==> src/rtl/load_seq_gen.sv <==
// Stimulus generator for props_chk: buffers words in a 2-deep FIFO, issues each as a
// one-cycle load into a loadable up-counter, and keeps the d/d_r/q/load view the checker binds to.
module load_seq_gen #(
    parameter int WIDTH    = 16,
    parameter int MODEL_ID = 1
) (
    input  logic             clk,
    input  logic             reset_n,
    input  logic             in_valid,
    input  logic [WIDTH-1:0] in_data,
    output logic             in_ready,
    input  logic             cnt_en,
    output logic             load,
    output logic [WIDTH-1:0] d,
    output logic [WIDTH-1:0] d_r,
    output logic [WIDTH-1:0] q,
    output logic             tc
);

    typedef enum logic [1:0] {IDLE, LOAD, RUN} state_e;

    localparam logic [WIDTH-1:0] ALL_ONES = '1;

    state_e           state_q, state_d;
    logic [WIDTH-1:0] mem_q [2];
    logic             wr_ptr_q, rd_ptr_q;
    logic [1:0]       count_q, count_d;
    logic             push, pop, wrap;
    logic [WIDTH-1:0] d_q, d_r_q, q_q;
    logic             tc_q;

    assign in_ready = (count_q != 2'd2);
    assign push     = in_valid && in_ready;
    assign wrap     = (state_q == RUN) && cnt_en && (q_q == ALL_ONES);
    assign count_d  = count_q + {1'b0, push} - {1'b0, pop};

    always_ff @(posedge clk or negedge reset_n) begin
        if (!reset_n) state_q <= IDLE;
        else          state_q <= state_d;
    end

    // RUN only exits on the wrapping increment; queued words wait for it.
    always_comb begin
        state_d = state_q;
        case (state_q)
            IDLE:    if (count_q != 2'd0) state_d = LOAD;
            LOAD:    state_d = RUN;
            RUN:     if (wrap) state_d = (count_q != 2'd0) ? LOAD : IDLE;
            default: state_d = IDLE;
        endcase
    end

    always_comb begin
        load = (state_q == LOAD);
        pop  = (state_d == LOAD);
    end

    always_ff @(posedge clk or negedge reset_n) begin
        if (!reset_n) begin
            count_q  <= 2'd0;
            wr_ptr_q <= 1'b0;
            rd_ptr_q <= 1'b0;
        end else begin
            count_q <= count_d;
            if (push) wr_ptr_q <= ~wr_ptr_q;
            if (pop)  rd_ptr_q <= ~rd_ptr_q;
        end
    end

    always_ff @(posedge clk) begin
        if (push) mem_q[wr_ptr_q] <= in_data;
    end

    always_ff @(posedge clk or negedge reset_n) begin
        if (!reset_n) begin
            d_q   <= '0;
            d_r_q <= '0;
            q_q   <= '0;
            tc_q  <= 1'b0;
        end else begin
            if (pop) d_q <= mem_q[rd_ptr_q];
            if (state_q == LOAD)
                q_q <= d_q;
            else if (state_q == RUN && cnt_en)
                q_q <= q_q + WIDTH'(1);
            tc_q <= wrap;
            // Model 1 tracks d every cycle; other models refresh d_r only as a load retires.
            if (MODEL_ID == 1 || state_q == LOAD) d_r_q <= d_q;
        end
    end

    assign d   = d_q;
    assign d_r = d_r_q;
    assign q   = q_q;
    assign tc  = tc_q;

endmodule

==> config.mk <==
export PLATFORM = asap7
export DESIGN_NAME = load_seq_gen
export DESIGN_NICKNAME = d
export VERILOG_FILES = /design/src/rtl/load_seq_gen.sv
export SDC_FILE = /design/constraint.sdc
export NUM_CORES = 1
export LEC_CHECK = 0
export BUFFER_PORTS_ARGS = -buffer_cell BUFx2_ASAP7_75t_R
export CAP_MARGIN = 20
export CORE_MARGIN = 1
export CORE_UTILIZATION = 57
export CORNER = BC
export DETAILED_ROUTE_END_ITERATION = 10
export PLACE_DENSITY = 0.82
export SLEW_MARGIN = 10
export SYNTH_ARGS = -nofsm -noshare
export SYNTH_HDL_FRONTEND = slang
export SYNTH_SLANG_ARGS = --single-unit
export TNS_END_PERCENT = 50
==> constraint.sdc <==
# times in ps, capacitances in fF
create_clock -name clk -period 264 [get_ports clk]
set_input_delay 66 -clock clk [delete_from_list [all_inputs] [get_ports clk]]
set_output_delay 66 -clock clk [all_outputs]
set_load 3 [all_outputs]
==> results.yml, run 1 <==
outcome:
  status: "completed"
timing:
  tightest_slew_ps: 105
  slew_headroom_pct: 67.0
  hold_viol_final: 0
  fin_tns_setup_ps: 0
  rsz0062_at_grt: "no"
  finalMaxSlewViolations: 0
  post-route-period-util_pct: 92.5
  setup_viol: 0
  max_freq_ghz: 4.09
  fin_ws_ps: 19.8
  min_period_ps: 244
  finClkSkew_ps: 5.07
place:
  hpwlAfterDp_um: 722
  place_ws_ps: 29.2
  port_buffers: 70
  gp_congestion: 0.529
power:
  leakage_nw: 30.7
  p_comb_share_pct: 46.4
  swShare_pct: 38.7
  total_power_w: 0.00252
  vdd_ir_drop_max_v: 0.0112
  power_density_nw_per_um2: 37700
  clkPwrFrac_pct: 11.4
  p_switching_w: 0.000976
  p_int_w: 0.00154
  seqPwrFrac_pct: 42.2
clock_tree:
  cts_tree: "done"
  cts.sinks: 87
  clk_pin_slew_ps: 32
  hold_buffers: 0
  cts_setup_buffers: 0
  numCtsBuffers: 9
  clockBufferDepth: 2
  htreeDepth: 3
  clock_latency_ps: 49
  root_buffer: "BUFx2"
route:
  wl_um: 949
  drc: 0
  routed_via_density: 6.43
  drtIter0Drc: 105
  wl_per_cell_um: 1.64
  ant_nets: 0
  dr.pass1.iters: 3
  vias: 3730
setup_path:
  r2r-start: "q[5]"
  cp.arrival_ps: 280
  crit_required_ps: 300
  crit_fanout: 35
  start_kind: "register"
  endpoint_kind: "register"
  r2r-end: "d[5]"
  regToRegSetupSlack_ps: 20
  reg2reg_depth: 6
  critical_path.cell_chain: "OR5x1, OR4x1, AO211x2, BUFx6f, AOI211x1, AO21x1"
  slowest_delay_ps: 59
  crit_type: "reg2reg"
  crit_slowest_cell: "DFFASRHQNx1"
layout:
  diodes: 0
  drive_gt1_share_pct: 30.9
  fin_nets: 523
  syn_to_final_growth_pct: 18.9
  nFillCells: 505
synth:
  yosysUniqueCellTypes: 32
  synth.avg_cell_area_um2: 0.149
  synth_area_leader_cell: "DFFASRHQNx1"
  synth_flop_cell: "DFFASRHQNx1"
  synth_top_area_share_pct: 37.0
  yosysWarnings: 1
  synth.area.top_cells: "DFFASRHQNx1, DFFHQNx1, AO21x1"
  synthCells: 378
  ys_seq_elements: 87
  async_flop_share_pct: 63.2
  seq_area_frac_synth_pct: 53.6
  synth_top_cells_by_count: "INVx1, DFFASRHQNx1, AO21x1, DFFHQNx1"
  synth_most_common_cell: "INVx1"
  syn_area_um2: 56.3
global_routing:
  overflow: 0
  grt_pass1_wl_mm: 1.56
  grt_max_degree: 36
  grt_use_total_pct: 8.54
  grt_pass1_vias: 3406
die:
  start_util_pct: 58.6
  dieArea_um2: 142
  die_w_um: 11.9
  ios: 71
  die_h_um: 11.9
  row_count: 36
  design.core.area_um2: 96.1
hold_path:
  min_path_type: "in2async"
job:
  maxCapViolations: 0
-- power groups by stage --
stage	logic [W]	clock network (W)	registers, W
after floorplan	0.000942	0	0.00106
final	0.00117	0.000288	0.00106
after global routing	0.00122	0.000305	0.00108
after global placement	0.00116	0	0.00108
after CTS	0.00118	0.000291	0.00106
after detailed placement	0.00117	0	0.00108
-- worst max-delay path: cells and delay by family, from the launching register on --
family                 cells  cell delay [ps]
buffers and inverters      1               21
and+or+nand+nor            2               87
AOI/OAI and AO/OA          3               53
DFF                        1               59
-- worst max-delay path by stage --
| stage | from | to | slack [ps] | cells after the start |
|---|---|---|---|---|
| after floorplan | q[5] | d[13] | 42 | 7 |
| after global placement | q[5] | d[4] | 33 | 6 |
| after detailed placement | q[5] | d[8] | 29 | 6 |
| after CTS | state_q[0] | load | 8 | 4 |
| after global routing | q[5] | d[5] | 13 | 6 |
| final | q[5] | d[5] | 20 | 6 |
-- registers in the layout, summed over array words and instances (netlist names) --
register / cells
wr_ptr_q: 1
state_q: 2
d_r: 16
rd_ptr_q: 1
count_q: 2
q: 16
d: 16
tc: 1
mem_q: 32
-- per-layer routing --
| layer | vias to the layer above | share of wire, % | wire [um] | global-route usage (%) |
|---|---|---|---|---|
| M1 | 1440 | - | - | - |
| M2 | 1981 | 36 | 342 | 20.4 |
| M5 | 0 | 3.9 | 37 | 2.95 |
| M3 | 267 | 46 | 436 | 15.9 |
| M7 | - | 0 | 0 | 0 |
| M4 | 42 | 14 | 133 | 3.22 |
| M6 | 0 | 0 | 0 | 0 |
-- placed cells by master (no fill, tap or decap), types with 2 or more instances in the layout --
cell / count
AND2x2: 22
AND3x1: 3
AND4x1: 2
AO21x1: 42
AO21x2: 11
AO221x1: 3
AO32x1: 8
AOI211x1: 16
AOI21x1: 6
BUFx2: 79
BUFx3: 4
BUFx6f: 4
DFFASRHQNx1: 55
DFFHQNx1: 32
INVx1: 62
INVx2: 3
INVx3: 2
NAND2x1: 15
NOR2x1: 22
OA211x2: 2
OA21x2: 17
OAI21x1: 5
OR2x2: 5
OR3x1: 14
OR4x1: 4
OR5x1: 2
TIEHIx1: 55
XNOR2x1: 2
XNOR2x2: 2
-- kinds of logic (layout without fill, tap and decap cells) --
kind of cell    after synthesis  in the layout  share of synthesized area, %
buf+inv                      81            157                          7.54
simple gates                 92             92                          14.8
other cells                   1             55                        0.0777
flops                        87             87                          53.6
compound gates              113            113                          22.7
xor+xnor                      4              4                          1.19
-- per-stage QoR --
stage | cells | utilization (%) | hold slack, ps | cell area [um^2]
after floorplan | 432 | - | 34.0 | 58.6
after global placement | 564 | 68.0 | 35.1 | 65.3
after detailed placement | 564 | 68.0 | 35.6 | 65.3
after CTS | 580 | 69.7 | 23.7 | 66.9
after global routing | 580 | 69.7 | 21.3 | 66.9
final | 580 | 69.7 | 23.7 | 66.9
-- layout make-up --
type                            count  area (um^2)  area share (%)
Sequential cell                    87         30.2            45.1
Multi-Input combinational cell    209         21.9            32.7
Timing Repair Buffer               78         6.04            9.02
Inverter                           63         2.77            4.14
Tie cell                           55         2.41            3.59
Tap cell                           72         2.10            3.14
Clock buffer                       11         1.21            1.81
Clock inverter                      5        0.365           0.545
-- repair_timing --
item	4_1_cts	5_1_grt
pin swaps	0	0
endpoints found under the setup margin	1	1
resized for setup	1	1
No activity file was read; power rests on OpenSTA's default activity.
==> run 2, diff against run 1 <==
- PLACE_DENSITY: 0.82 -> 0.78
==> run 2 against run 1 <==
Against the previous run: via count is 0.64% higher; worst setup slack lost 10 ps; register-to-register slack better by 11 ps; first-iteration DRC count rose by 51%; wire length grew 1.8%; critical path depth fell by 2; critical path type is now reg2out; largest cell class unchanged; highest routed layer unchanged.
==> results.yml, run 2 (synthesized netlist as in run 1, its figures left out) <==
outcome:
  status: "completed"
global_routing:
  grt_max_degree: 32
  grt_pass1_wl_mm: 1.61
  overflow: 0
  grt_pass1_vias: 3486
  grt_use_total_pct: 8.85
route:
  drc: 0
  topRoutingLayerUsed: "M5"
  wl_m2_um: 356
  routed_via_density: 6.46
  m4_length_um: 124
  drtIter0Drc: 159
  wl_per_cell_um: 1.66
  wl_um: 966
  vias: 3754
  dr.pass1.iters: 4
  wl_m3_um: 442
  ant_nets: 0
layout:
  design_area_um2: 66.9
  diodes: 0
  drive_gt1_share_pct: 30.8
  largest_reg_flops: 32
  fin_nets: 524
  regMostFlops: "mem_q"
  syn_to_final_growth_pct: 18.9
  final_cell_mix: "BUFx2, INVx1, DFFASRHQNx1, TIEHIx1, AO21x1"
  final_common_cell: "BUFx2"
setup_path:
  slowest_delay_ps: 50
  start_kind: "register"
  critical_path.cell_chain: "INVx1, NAND2x2, INVx1, BUFx2"
  cpMostUsedCell: "INVx1"
  crit_slowest_cell: "DFFASRHQNx1"
  crit_required_ps: 198
  crit_fanout: 9
  cp.arrival_ps: 188
  endpoint_kind: "primary output"
  crit_type: "reg2out"
timing:
  post-route-period-util_pct: 96.3
  finClkSkew_ps: 4.41
  setup_viol: 0
  fin_tns_setup_ps: 0
  rsz0062_at_grt: "no"
  tightest_slew_ps: 108
  min_period_ps: 254
  slew_headroom_pct: 66.1
  fin_ws_ps: 9.69
  hold_viol_final: 0
  max_freq_ghz: 3.93
  finalMaxSlewViolations: 0
place:
  gp_congestion: 0.537
  dpl-instance-area_um2: 65.4
  place_ws_ps: 39.1
  port_buffers: 70
  hpwlAfterDp_um: 733
die:
  row_count: 36
  die_w_um: 11.9
  die_h_um: 11.9
  design.core.area_um2: 96.1
  ios: 71
  start_util_pct: 58.6
  dieArea_um2: 142
power:
  power_density_nw_per_um2: 37500
  vdd_ir_drop_max_v: 0.00990
  leakage_nw: 30.8
hold_path:
  min_path_type: "in2async"
clock_tree:
  clockBufferDepth: 2
  clk_pin_slew_ps: 32
  cts.sinks: 87
  root_buffer: "BUFx2"
  cts_tree: "done"
  hold_buffers: 0
  htreeDepth: 3
  clock_latency_ps: 48
  numCtsBuffers: 9
job:
  maxCapViolations: 0
run 2: cell types whose count changed in the layout (fill, tap and decap cells not counted), sizes merged:
cell / before / now
INV: 68 / 67
BUF: 89 / 91
run 2: path summary, 6_finish.rpt:
path | startpoint | to | slack, ps | depth (start not counted)
setup / recovery | state_q[0] | load | 10 | 4
hold / removal | reset_n | d_r[11] | 23 | 1
setup reg to reg | q[5] | d[13] | 31 | 6
hold reg to reg | d[3] | d_r[3] | 34 | 1
max in group asynchronous | reset_n | d_r[8] | 179 | 2
min in group clk | in_data[12] | mem_q[0][12] | 29 | 2
run 2: final cells by class:
type                    instances  area [um^2]
clock inverters                 4        0.335
well taps                      72         2.10
tie cells                      55         2.41
flip-flops and latches         87         30.2
clock buffers                  12         1.08
inverters                      63         2.76
multi-input cells             209         21.9
repair buffers                 79         6.18
fillers                       508         29.1
run 2: report_power, final:
part	leakage (nW)	total, W	switching [W]	internal (W)
registers	11.1	0.00107	0.000180	0.000885
clock network	1.01	0.000269	0.000172	0.0000973
logic	18.7	0.00117	0.000625	0.000549
total	30.8	0.00251	0.000978	0.00153
run 2: stage by stage:
| step | power, W | hold slack, ps | util, % | cells |
|---|---|---|---|---|
| 2_1_floorplan | 0.00200 | 34.0 | - | 432 |
| 3_5_place_dp | 0.00226 | 36.1 | 68.1 | 565 |
| 4_1_cts | 0.00251 | 23.8 | 69.6 | 581 |
| 3_3_place_gp | 0.00224 | 35.3 | 68.1 | 565 |
| 5_1_grt | 0.00260 | 22.6 | 69.7 | 581 |
| 6_report | 0.00251 | 23.1 | 69.7 | 581 |
run 2: layer usage:
layer | vias up | track usage [%]
M7 | - | 0
M3 | 261 | 16.2
M6 | 0 | 0
M4 | 38 | 2.67
M5 | 0 | 3.54
M1 | 1442 | -
M2 | 2013 | 21.7
run 2: critical path: cells and delay by family, from the launching register on:
kind,cells,cell delay (ps)
buffers and inverters,3,61
AND/OR/NAND/NOR,1,27
flip-flops,1,50
run 2: timing repair:
| action | CTS | global route |
|---|---|---|
| endpoints found under the hold margin | 0 | 0 |
| setup endpoints to repair | 0 | 1 |
| resized for setup | 0 | 1 |
| setup buffers | 0 | 0 |
==> run 3, diff against run 2 <==
- RECOVER_POWER: default -> 50
==> run 3 against run 2 <==
Against the previous run: global-route usage stayed put; highest routed layer unchanged; hold slack worse by 0.58 ps; clock power hardly changed.
==> results.yml, run 3 (synthesized netlist as in run 1, its figures left out) <==
place:
  dp.cells: 565
  place_ws_ps: 39.1
  gp_congestion: 0.537
  hpwlAfterDp_um: 733
  port_buffers: 70
clock_tree:
  clock_latency_ps: 48
  clk_pin_slew_ps: 31
  numCtsBuffers: 9
  root_buffer: "BUFx2"
  cts_setup_buffers: 0
  cts.sinks: 87
  cts_tree: "done"
  cts_resized: 0
  clockBufferDepth: 2
  htreeDepth: 3
  hold_buffers: 0
layout:
  diodes: 0
  syn_to_final_growth_pct: 18.7
  final_cell_mix: "BUFx2, INVx1, DFFASRHQNx1, TIEHIx1, AO21x1"
  drive_gt1_share_pct: 30.8
  fin_nets: 524
  regMostFlops: "mem_q"
  final_common_cell: "BUFx2"
  finalNonFillerCells: 581
  largest_reg_flops: 32
timing:
  tightest_slew_ps: 117
  setup_viol: 0
  max_freq_ghz: 3.94
  post-route-period-util_pct: 96.1
  finalMaxSlewViolations: 0
  finClkSkew_ps: 4.34
  fin_ws_ps: 10.4
  fin_tns_setup_ps: 0
  slew_headroom_pct: 63.5
  whs_ps: 22.5
  hold_viol_final: 0
  min_period_ps: 254
  rsz0062_at_grt: "no"
global_routing:
  grt_max_degree: 32
  grt_pass1_vias: 3486
  grt_pass1_wl_mm: 1.61
  grt_use_total_pct: 8.85
  overflow: 0
setup_path:
  cp.arrival_ps: 188
  crit_required_ps: 198
  start_kind: "register"
  crit_type: "reg2out"
  cpMostUsedCell: "INVx1"
  regToRegSetupSlack_ps: 31
  crit_slowest_cell: "DFFASRHQNx1"
  cp-startpoint: "state_q[0]"
  crit_fanout: 9
  critical_path.cell_chain: "INVx1, NAND2x2, INVx1, BUFx2"
  r2r-start: "q[5]"
  slowest_delay_ps: 50
  endpoint_kind: "primary output"
die:
  dieArea_um2: 142
  row_count: 36
  die_h_um: 11.9
  start_util_pct: 58.6
  ios: 71
  die_w_um: 11.9
  design.core.area_um2: 96.1
route:
  vias: 3750
  wl_per_cell_um: 1.66
  drtIter0Drc: 156
  wl_um: 964
  routed_via_density: 6.45
  dr.pass1.iters: 4
  drc: 0
  ant_nets: 0
power:
  leakage_nw: 30.7
  vdd_ir_drop_max_v: 0.00991
  power_density_nw_per_um2: 37500
  total_power_w: 0.00251
job:
  maxCapViolations: 0
hold_path:
  min_path_type: "in2async"
outcome:
  status: "completed"
==> run 3: report_power, final <==
group / switching [W] / internal (W) / leakage, nW
registers: 0.000180 / 0.000885 / 11.1
clock network: 0.000172 / 0.0000973 / 1.01
logic: 0.000625 / 0.000549 / 18.6
total: 0.000977 / 0.00153 / 30.7
==> run 3: final cells by class <==
| class | count | area (um^2) |
|---|---|---|
| clock inverters | 4 | 0.335 |
| repair buffers | 79 | 6.09 |
| multi-input cells | 209 | 21.9 |
| well taps | 72 | 2.10 |
| inverters | 63 | 2.76 |
| flip-flops and latches | 87 | 30.2 |
| clock buffers | 12 | 1.08 |
| tie cells | 55 | 2.41 |
| fillers | 507 | 29.2 |
==> run 3: stage by stage <==
step,util (%),cell area [um^2]
after floorplan,-,58.6
after global placement,68.1,65.4
after detailed placement,68.1,65.4
after CTS,69.6,66.8
after global routing,69.6,66.8
final,69.6,66.8
==> run 3: final timing paths <==
path,end,depth (start not counted)
max,load,4
min,d_r[11],1
max reg2reg,d[14],6
min reg2reg,d_r[14],1
max in group asynchronous,d_r[8],2
min in group clk,mem_q[0][12],2
==> run 3: layer usage <==
metal  GRT usage, %  up-vias  routed length [um]
M6                0        0                   0
M7                0        -                   0
M1                -     1442                   -
M4             2.67       38                 125
M2             21.7     2009                 354
M5             3.54        0                  42
M3             16.2      261                 441
==> run 3: worst max-delay path: cells and delay by family, from the launching register on <==
kind / cells / cell delay (ps)
DFF: 1 / 50
and+or+nand+nor: 1 / 27
buffers and inverters: 3 / 61
